File: config.mk
export PLATFORM = asap7
export DESIGN_NAME = rgb_rx
export DESIGN_NICKNAME = d
export VERILOG_FILES = /design/src/rtl/rgb_pkg.sv /design/src/rtl/rgb_rx_meter.sv /design/src/rtl/rgb_rx.sv
export SDC_FILE = /design/constraint.sdc
export NUM_CORES = 1
export LEC_CHECK = 0
export BUFFER_PORTS_ARGS = -buffer_cell BUFx2_ASAP7_75t_R
export CORE_MARGIN = 3
export CORE_UTILIZATION = 24
export CORNER = BC
export DETAILED_ROUTE_END_ITERATION = 8
export MAX_ROUTING_LAYER = M5
export PLACE_DENSITY = 0.53
export SYNTH_ARGS = -nofsm -noshare
export SYNTH_HDL_FRONTEND = slang
export SYNTH_SLANG_ARGS = --single-unit
export TNS_END_PERCENT = 20
File: constraint.sdc
# times in ps, capacitances in fF
create_clock -name clk -period 310 [get_ports clk]
set_input_delay 31 -clock clk [delete_from_list [all_inputs] [get_ports clk]]
set_output_delay 31 -clock clk [all_outputs]
set_load 5 [all_outputs]
File: src/rtl/rgb_pkg.sv
// Shared definitions for the pulse-width-coded serial receiver.
//   CNT_W_DEF  : default width of the pulse-measure counters and timing inputs
//   rx_state_e : receiver FSM state encoding
package rgb_pkg;

    localparam int CNT_W_DEF = 16;

    typedef enum logic [1:0] {
        ST_IDLE  = 2'd0,
        ST_HIGH  = 2'd1,
        ST_LOW   = 2'd2,
        ST_STUCK = 2'd3
    } rx_state_e;

endpackage

File: src/rtl/rgb_rx_meter.sv
// Front end of the receiver: synchronises the asynchronous input, detects
// edges and measures how long the synchronised line has held each level.
//   clk_i    : clock
//   rst_ni   : asynchronous active-low reset
//   din_i    : raw asynchronous serial input
//   rise_o   : synchronised line rose this cycle
//   fall_o   : synchronised line fell this cycle
//   hi_w_o   : cycles the line was high (valid as the width on the fall cycle)
//   lo_w_o   : cycles the line has been low since the last fall
//   hi_sat_o : high counter is saturated at its maximum
module rgb_rx_meter import rgb_pkg::*; #(
    parameter int CNT_W = CNT_W_DEF
) (
    input  logic             clk_i,
    input  logic             rst_ni,
    input  logic             din_i,
    output logic             rise_o,
    output logic             fall_o,
    output logic [CNT_W-1:0] hi_w_o,
    output logic [CNT_W-1:0] lo_w_o,
    output logic             hi_sat_o
);

    localparam logic [CNT_W-1:0] CNT_MAX = {CNT_W{1'b1}};
    localparam logic [CNT_W-1:0] CNT_ONE = {{(CNT_W-1){1'b0}}, 1'b1};

    logic             sync1_q;
    logic             sync2_q;
    logic             dly_q;
    logic [CNT_W-1:0] hi_q, hi_d;
    logic [CNT_W-1:0] lo_q, lo_d;

    function automatic logic [CNT_W-1:0] sat_inc(input logic [CNT_W-1:0] v);
        return (v == CNT_MAX) ? v : v + CNT_ONE;
    endfunction

    // The edge cycle itself counts as the first cycle of the new level, so on
    // the following edge the opposite counter holds exactly the pulse width.
    always_comb begin
        hi_d = hi_q;
        lo_d = lo_q;
        if (sync2_q) begin
            hi_d = dly_q ? sat_inc(hi_q) : CNT_ONE;
        end else begin
            lo_d = !dly_q ? sat_inc(lo_q) : CNT_ONE;
        end
    end

    always_ff @(posedge clk_i or negedge rst_ni) begin
        if (!rst_ni) begin
            sync1_q <= 1'b0;
            sync2_q <= 1'b0;
            dly_q   <= 1'b0;
            hi_q    <= '0;
            lo_q    <= '0;
        end else begin
            sync1_q <= din_i;
            sync2_q <= sync1_q;
            dly_q   <= sync2_q;
            hi_q    <= hi_d;
            lo_q    <= lo_d;
        end
    end

    assign rise_o   = sync2_q & ~dly_q;
    assign fall_o   = ~sync2_q & dly_q;
    assign hi_w_o   = hi_q;
    assign lo_w_o   = lo_q;
    assign hi_sat_o = (hi_q == CNT_MAX);

endmodule

File: src/rtl/rgb_rx.sv
// Single-wire pulse-width-coded serial receiver. High pulses at or above
// hi_thresh decode as 1, shorter ones as 0, pulses under min_hi are ignored.
// A low period of latch_len cycles ends a frame. Bytes arrive MSB first and
// are offered on a valid/ready handshake.
//   clk, reset(active-low async), en, din
//   hi_thresh, min_hi, latch_len : timing thresholds in clk cycles
//   ready                        : downstream accept
//   data, valid                  : received byte and its handshake flag
//   frame_end, err_overrun, err_partial, err_stuck : one-cycle status pulses
//   busy                         : FSM not idle
module rgb_rx import rgb_pkg::*; #(
    parameter int CNT_W = CNT_W_DEF
) (
    input  logic             clk,
    input  logic             reset,
    input  logic             en,
    input  logic             din,
    input  logic [CNT_W-1:0] hi_thresh,
    input  logic [CNT_W-1:0] min_hi,
    input  logic [CNT_W-1:0] latch_len,
    input  logic             ready,
    output logic [7:0]       data,
    output logic             valid,
    output logic             frame_end,
    output logic             err_overrun,
    output logic             err_partial,
    output logic             err_stuck,
    output logic             busy
);

    logic             rise, fall, hi_sat;
    logic [CNT_W-1:0] hi_w, lo_w;
    logic [CNT_W-1:0] latch_eff;

    rx_state_e  state_q, state_d;
    logic [2:0] bit_cnt_q, bit_cnt_d;
    logic [7:0] shift_q, shift_d;
    logic [7:0] data_q, data_d;
    logic       valid_q, valid_d;
    logic       fe_q, fe_d;
    logic       ovr_q, ovr_d;
    logic       part_q, part_d;
    logic       stuck_q, stuck_d;
    logic       byte_done;
    logic       rx_bit;

    rgb_rx_meter #(
        .CNT_W (CNT_W)
    ) u_meter (
        .clk_i    (clk),
        .rst_ni   (reset),
        .din_i    (din),
        .rise_o   (rise),
        .fall_o   (fall),
        .hi_w_o   (hi_w),
        .lo_w_o   (lo_w),
        .hi_sat_o (hi_sat)
    );

    // A zero latch length would end the frame before any bit could start.
    assign latch_eff = (latch_len == '0) ? {{(CNT_W-1){1'b0}}, 1'b1} : latch_len;
    assign rx_bit    = (hi_w >= hi_thresh);

    always_comb begin
        state_d   = state_q;
        bit_cnt_d = bit_cnt_q;
        shift_d   = shift_q;
        data_d    = data_q;
        valid_d   = valid_q & ~ready;
        fe_d      = 1'b0;
        ovr_d     = 1'b0;
        part_d    = 1'b0;
        stuck_d   = 1'b0;
        byte_done = 1'b0;

        unique case (state_q)
            ST_IDLE: begin
                if (rise) state_d = ST_HIGH;
            end
            ST_HIGH: begin
                if (fall) begin
                    state_d = ST_LOW;
                    if (hi_w >= min_hi) begin
                        shift_d   = {shift_q[6:0], rx_bit};
                        bit_cnt_d = bit_cnt_q + 3'd1;
                        byte_done = (bit_cnt_q == 3'd7);
                    end
                end else if (hi_sat) begin
                    state_d   = ST_STUCK;
                    stuck_d   = 1'b1;
                    bit_cnt_d = 3'd0;
                end
            end
            ST_LOW: begin
                if (rise) begin
                    state_d = ST_HIGH;
                end else if (lo_w >= latch_eff) begin
                    state_d   = ST_IDLE;
                    fe_d      = 1'b1;
                    part_d    = (bit_cnt_q != 3'd0);
                    bit_cnt_d = 3'd0;
                end
            end
            ST_STUCK: begin
                if (fall) state_d = ST_IDLE;
            end
            default: state_d = ST_IDLE;
        endcase

        // Disabling drops any partial byte silently; the handshake keeps going.
        if (!en) begin
            state_d   = ST_IDLE;
            bit_cnt_d = 3'd0;
            byte_done = 1'b0;
            fe_d      = 1'b0;
            part_d    = 1'b0;
            stuck_d   = 1'b0;
        end

        // A full byte only overwrites the output when the old one is gone or
        // being consumed this very cycle; otherwise it is dropped.
        if (byte_done) begin
            if (!valid_q || ready) begin
                data_d  = shift_d;
                valid_d = 1'b1;
            end else begin
                ovr_d = 1'b1;
            end
        end
    end

    always_ff @(posedge clk or negedge reset) begin
        if (!reset) begin
            state_q   <= ST_IDLE;
            bit_cnt_q <= 3'd0;
            shift_q   <= 8'h00;
            data_q    <= 8'h00;
            valid_q   <= 1'b0;
            fe_q      <= 1'b0;
            ovr_q     <= 1'b0;
            part_q    <= 1'b0;
            stuck_q   <= 1'b0;
        end else begin
            state_q   <= state_d;
            bit_cnt_q <= bit_cnt_d;
            shift_q   <= shift_d;
            data_q    <= data_d;
            valid_q   <= valid_d;
            fe_q      <= fe_d;
            ovr_q     <= ovr_d;
            part_q    <= part_d;
            stuck_q   <= stuck_d;
        end
    end

    assign data        = data_q;
    assign valid       = valid_q;
    assign frame_end   = fe_q;
    assign err_overrun = ovr_q;
    assign err_partial = part_q;
    assign err_stuck   = stuck_q;
    assign busy        = (state_q != ST_IDLE);

endmodule

==> results.py, run 1 <==
metrics = {
    "synth": {
        "synth_warnings": 1,
        "synthArstFlopShare_pct": 100,
        "ys_ff_latch": 61,
        "yosys_most_used_dff": "DFFASRHQNx1",
        "synthCells": 425,
        "ys_seq_area_share_pct": 38.8,
        "synth_area_per_cell_sq_um": 0.140,
        "ys_types": 38,
        "synth_area_sq_um": 59.6,
    },
    "drt": {
        "wl_m4_microns": 114,
        "drc": 0,
        "avgViaCountPerCell": 6.37,
        "drt-initial-drc-count": 107,
        "routed_wl_microns": 1400,
        "detail_route.wl_per_cell_microns": 2.09,
        "drtAntennaViolNets": 0,
        "route.vias.total": 4264,
        "m3_length_microns": 623,
        "firstDrtPassIters": 4,
        "drt-m2-wl_microns": 579,
    },
    "placement": {
        "place_ws_ps": 24.5,
        "gp_congestion": 0.576,
        "port_buffers": 66,
        "place_inst": 651,
        "hpwl_microns": 1120,
    },
    "worst_setup_path": {
        "startpoint_type": "flop",
        "arrival_ps": 327,
        "ff2ff_path_depth": 8,
        "slowest_delay_ps": 59,
        "crit_fanout": 16,
        "worstPathCellList": "OA22x2, OR4x1, OA211x2, OA211x2, OR4x1, BUFx3, NAND2x1, OA31x2",
        "worstSetupPathType": "flop to flop",
        "end_kind": "flop",
        "cp_slowest_cell": "DFFASRHQNx1",
        "cp.required_ps": 344,
    },
    "timing": {
        "setup_viol": 0,
        "rsz0062_at_grt": "no",
        "maxSlewHeadroom_pct": 26.0,
        "max_freq_mhz": 3410,
        "hold_viol_final": 0,
        "tightest_slew_ps": 237,
        "period_needed_ps": 293,
        "period_share_pct": 94.6,
        "fin_skew_ps": 3.54,
        "drv_slew": 0,
        "post-route-worst-setup-slack_ps": 16.8,
        "final.setup.tns_ps": 0,
    },
    "global_routing": {
        "gr-total-overflow": 0,
        "grt_max_degree": 62,
        "gr-usage-all-layers_pct": 4.67,
        "grt_pass1_vias": 4080,
        "grt_pass1_wl_microns": 2190,
    },
    "clock_network": {
        "cts_buffers": 9,
        "cts_resized": 0,
        "clkLatencyLatePin_ps": 48,
        "cts_tree": "done",
        "path_clk_slew_ps": 16,
        "cts_sinks": 61,
        "clk_path_buf_depth": 2,
        "root_buffer": "BUFx4",
        "htreeDepth": 3,
    },
    "floorplanning": {
        "die_area_sq_um": 473,
        "die_y_microns": 21.8,
        "start_util_pct": 24.6,
        "dieWidth_microns": 21.8,
        "core_area_sq_um": 242,
        "boundaryPins": 67,
        "rows": 57,
    },
    "finish": {
        "nets": 603,
        "synthToLayoutAreaGrowth_pct": 19.1,
        "layout_common_cells": "BUFx2, DFFASRHQNx1, TIEHIx1",
        "stdcell_count": 669,
        "drive_above_1_share_pct": 38.4,
        "antennaDiodeCount": 0,
        "utilization_pct": 29.3,
        "layout_commonest_cell": "BUFx2",
    },
    "pwr": {
        "p_leak_nw": 37.3,
        "powerDensity_nw_per_um2": 10000,
        "ir_drop_mv": 2.85,
    },
    "worst_hold_path": {
        "hold_path_class": "primary input to flop",
        "min_path_cells": 2,
    },
    "run_status": {
        "status": "finished clean",
    },
    "run": {
        "drv_cap": 0,
    },
}
-- per-stage QoR --
stage	total power [W]	cell area, sq um	hold WS (ps)
floorplan	0.000424	62.2	14.1
global placement	0.000470	69.0	31.2
detailed placement	0.000473	69.0	31.1
CTS	0.000719	71.0	3.30
global route	0.000741	71.0	2.12
finish	0.000713	71.0	4.42
-- registers in the layout, summed over array words and instances (netlist names) --
name             count
frame_end            1
u_meter.dly_q        1
data                 8
u_meter.hi_w_o      16
shift_q              8
err_overrun          1
err_partial          1
err_stuck            1
state_q              2
bit_cnt_q            3
u_meter.lo_w_o      16
u_meter.sync1_q      1
valid                1
u_meter.sync2_q      1
-- cells by family (layout without fill, tap and decap cells) --
family | Yosys count | count (layout) | synth area share [%]
AOI/OAI and AO/OA | 91 | 91 | 18.4
xor gates and xnor gates | 26 | 26 | 7.05
adders and majority gates | 7 | 7 | 1.54
buffers and inverters | 67 | 137 | 7.02
DFF | 61 | 61 | 38.8
other | 1 | 61 | 0.0734
and+or+nand+nor | 172 | 172 | 27.1
-- Yosys cell counts, types with 13 or more instances --
| cell | count | share of area [%] |
|---|---|---|
| DFFASRHQNx1 | 61 | 39 |
| INVx1 | 41 | 3.0 |
| NAND2x1 | 30 | 4.4 |
| OR4x1 | 27 | 4.6 |
| AND3x1 | 25 | 3.7 |
| AND2x2 | 24 | 3.5 |
| OR3x1 | 24 | 3.5 |
| OA21x2 | 22 | 3.8 |
| BUFx2 | 18 | 2.2 |
| OR2x2 | 16 | 2.3 |
| XNOR2x2 | 16 | 4.3 |
| AO21x1 | 13 | 1.9 |
-- path summary, 6_finish.rpt --
check | startpoint | end | slack [ps]
min reg2reg | u_meter.sync1_q | u_meter.sync2_q | 31
min in group asynchronous | reset | frame_end | 22
max in group asynchronous | reset | u_meter.lo_w_o[9] | 240
min | en | state_q[0] | 4
max reg2reg | u_meter.hi_w_o[13] | data[0] | 17
max | u_meter.hi_w_o[13] | data[0] | 17
-- worst max-delay path, delay by kind of cell, from the launching register on --
kind | cells | cell delay [ps]
AO/OA/AOI/OAI | 4 | 115
AND/OR/NAND/NOR | 3 | 73
buffers and inverters | 1 | 24
flip-flops | 1 | 59
-- layer usage --
metal / track usage [%] / part of all wire [%]
M2: 7.82 / 41
M3: 6.46 / 45
M4: 1.84 / 8.2
M5: 1.53 / 5.7
M6: - / 0
M7: - / 0
-- repair_timing --
action / CTS / global route
hold buffers: 2 / 0
setup endpoints to repair: 0 / 0
hold endpoints to repair: 1 / 0
setup buffers: 0 / 0
-- where the power goes --
part	internal (W)	leakage (nW)	switching, W	total [W]
clock network	0.000131	1.44	0.000115	0.000246
logic	0.0000948	29.3	0.000114	0.000208
registers	0.000226	6.57	0.0000320	0.000258
total	0.000452	37.3	0.000260	0.000713
-- area by class of cell --
| type | count | area [sq um] |
|---|---|---|
| repair buffers | 80 | 6.01 |
| clock inverters | 2 | 0.175 |
| clock buffers | 14 | 1.65 |
| inverters | 41 | 1.79 |
| fillers | 1174 | 171 |
| tie cells | 61 | 2.67 |
| flip-flops and latches | 61 | 23.1 |
| multi-input cells | 296 | 32.2 |
| well taps | 114 | 3.32 |
Note: power is estimated with default switching activity, not from simulation.
==> run 2, diff against run 1 <==
SYNTH_HIERARCHICAL = 1   (was default)
SYNTH_MINIMUM_KEEP_SIZE = 0   (was default)
==> run 2 against run 1 <==
Maximum frequency fell by 0.54%. Sequential share of layout area decreased by 3.7 points. Largest cell class unchanged. Routed wire length grew 13%. Clock power shrank 2%. Critical endpoint is now data[3].
==> results.py, run 2 <==
metrics = {
    "synth": {
        "ys_ff_latch": 61,
        "yosys.area.top_type": "DFFASRHQNx1",
        "ys_seq_area_share_pct": 33.9,
        "synth_area_sq_um": 68.1,
        "synth_area_leaders": "DFFASRHQNx1, INVx1, OA211x2, AO21x1, OR4x1",
        "ys_top_cells_by_count": "INVx1, DFFASRHQNx1, AO21x1",
        "synth.most_common_cell": "INVx1",
        "synth_top_area_share_pct": 33.9,
        "ys_types": 43,
        "synth_warnings": 33,
        "synth_area_per_cell_sq_um": 0.128,
        "yosys_most_used_dff": "DFFASRHQNx1",
        "synthArstFlopShare_pct": 100,
        "synthCells": 533,
    },
    "timing": {
        "maxSlewHeadroom_pct": 33.5,
        "setup_viol": 0,
        "fin_skew_ps": 3.45,
        "rsz0062_at_grt": "no",
        "holdWs_ps": 5.03,
        "period_share_pct": 95.1,
        "hold_viol_final": 0,
        "max_freq_mhz": 3390,
        "period_needed_ps": 295,
        "drv_slew": 0,
        "tightest_slew_ps": 213,
        "final.setup.tns_ps": 0,
    },
    "worst_setup_path": {
        "startpoint_type": "flop",
        "crit_family": "compound AO/OA/AOI/OAI gates",
        "critical_path.most_common_cell": "OA211x2",
        "ff2ff_path_depth": 9,
        "end_kind": "flop",
        "cp_slowest_cell": "DFFASRHQNx1",
        "cp.depth": 9,
        "arrival_ps": 326,
        "worstSetupPathType": "flop to flop",
        "slowest_delay_ps": 51,
        "worstPathCellList": "INVx1, XNOR2x1, OA211x2, OA211x2, AO221x1, AO31x2, OA211x2, INVx1, AO21x1",
        "crit_fanout": 11,
        "cp.required_ps": 341,
        "critPathBufInv": 2,
    },
    "floorplanning": {
        "die_area_sq_um": 522,
        "start_util_pct": 24.6,
        "die_y_microns": 22.8,
        "core_area_sq_um": 277,
        "rows": 61,
        "boundaryPins": 67,
        "dieWidth_microns": 22.8,
    },
    "run": {
        "drv_cap": 0,
    },
    "drt": {
        "avgViaCountPerCell": 6.71,
        "drt-initial-drc-count": 117,
        "drc": 0,
        "route.vias.total": 5271,
        "routed_wl_microns": 1580,
        "drtAntennaViolNets": 0,
        "detail_route.wl_per_cell_microns": 2.02,
        "firstDrtPassIters": 4,
    },
    "clock_network": {
        "cts_buffers": 9,
        "cts_tree": "done",
        "htreeDepth": 3,
        "cts_sinks": 61,
        "clkLatencyLatePin_ps": 46,
        "path_clk_slew_ps": 14,
        "clk_path_buf_depth": 2,
        "cts_setup_buffers": 0,
        "root_buffer": "BUFx4",
    },
    "worst_hold_path": {
        "hold_path_class": "primary input to flop",
        "min_path_cells": 2,
    },
    "global_routing": {
        "gr-usage-all-layers_pct": 4.71,
        "grt_max_degree": 62,
        "grt_pass1_vias": 4926,
        "grt_pass1_wl_microns": 2510,
        "gr-total-overflow": 0,
    },
    "placement": {
        "gp_congestion": 0.585,
        "place_area_sq_um": 78.1,
        "port_buffers": 66,
        "hpwl_microns": 1260,
    },
    "finish": {
        "synthToLayoutAreaGrowth_pct": 17.6,
        "nets": 713,
        "drive_above_1_share_pct": 32.2,
        "design_area_sq_um": 80.1,
        "layout_common_cells": "INVx1, BUFx2, DFFASRHQNx1, TIEHIx1, AO21x1",
        "layout_commonest_cell": "INVx1",
        "antennaDiodeCount": 0,
    },
    "pwr": {
        "ir_drop_mv": 2.97,
        "total_power_w": 0.000592,
        "powerDensity_nw_per_um2": 7390,
        "p_leak_nw": 41.0,
    },
    "run_status": {
        "status": "finished clean",
    },
}
## run 2: cell types whose count changed after synthesis, sizes merged, moves of 7 or more
cell	previous run	this run
OA211	6	26
XOR2	9	1
NOR2	11	20
AO221	2	14
AND3	25	11
AO32	0	7
NAND2	30	16
OAI22	6	14
INV	41	119
AO21	13	33
## run 2: cell families after synthesis
kind of cell	after synthesis	synth area share [%]
fa+ha+maj	10	1.93
simple gates	145	20.6
flops	61	33.9
buf+inv	141	10.4
xor+xnor	16	3.81
compound gates	158	29.2
other cells	2	0.128
## run 2: worst register-to-register path, delay by kind of cell (launching register included)
kind | cells | stage delay (ps)
AOI/OAI and AO/OA | 6 | 163
DFF | 1 | 51
buffers and inverters | 2 | 48
xor gates and xnor gates | 1 | 19
## run 2: area by class of cell
type | count | area, sq um
tie cells | 61 | 2.67
inverters | 119 | 5.21
clock buffers | 15 | 1.82
flip-flops and latches | 61 | 23.1
well taps | 122 | 3.56
repair buffers | 79 | 5.92
fillers | 1324 | 196
multi-input cells | 329 | 37.8
## run 2: report_power, final
part	leakage [nW]	switching (W)	internal [W]
Sequential	6.35	0.0000159	0.000193
Clock	1.46	0.0000999	0.000142
Combinational	33.2	0.0000778	0.0000636
Total	41.0	0.000194	0.000398
## run 2: worst paths after layout
kind | end | slack (ps) | start
worst max-delay path | data[3] | 15 | u_meter/hi_w_o[14]
worst min-delay path | frame_end | 5 | en
worst max register to register | data[3] | 15 | u_meter/hi_w_o[14]
worst min register to register | u_meter/sync2_q | 32 | u_meter/sync1_q
max in group asynchronous | u_meter/lo_w_o[7] | 242 | reset
min in group asynchronous | data[0] | 20 | reset
## run 2: timing repair
action | 4_1_cts | 5_1_grt
gates resized for setup | 0 | 0
hold endpoints to repair | 1 | 0
hold buffers | 2 | 0
setup endpoints to repair | 0 | 0
## run 2: stage by stage
| step | setup WS (ps) | util (%) | std cells |
|---|---|---|---|
| after global placement | 21.6 | 28.2 | 769 |
| after detailed placement | 18.4 | 28.2 | 769 |
| after floorplan | 27.0 | - | 592 |
| after global routing | 3.68 | 29.0 | 786 |
| final | 15.2 | 29.0 | 786 |
| after CTS | 15.2 | 29.0 | 786 |
## run 2: layer usage
| layer | wire, microns | GRT usage, % | up-vias | part of all wire, % |
|---|---|---|---|---|
| M1 | - | - | 2082 | - |
| M2 | 670 | 8.19 | 2913 | 42 |
| M3 | 721 | 6.67 | 216 | 46 |
| M4 | 95 | 1.22 | 60 | 6.0 |
| M5 | 96 | 1.62 | 0 | 6.1 |
| M6 | 0 | - | 0 | 0 |
| M7 | 0 | - | - | 0 |
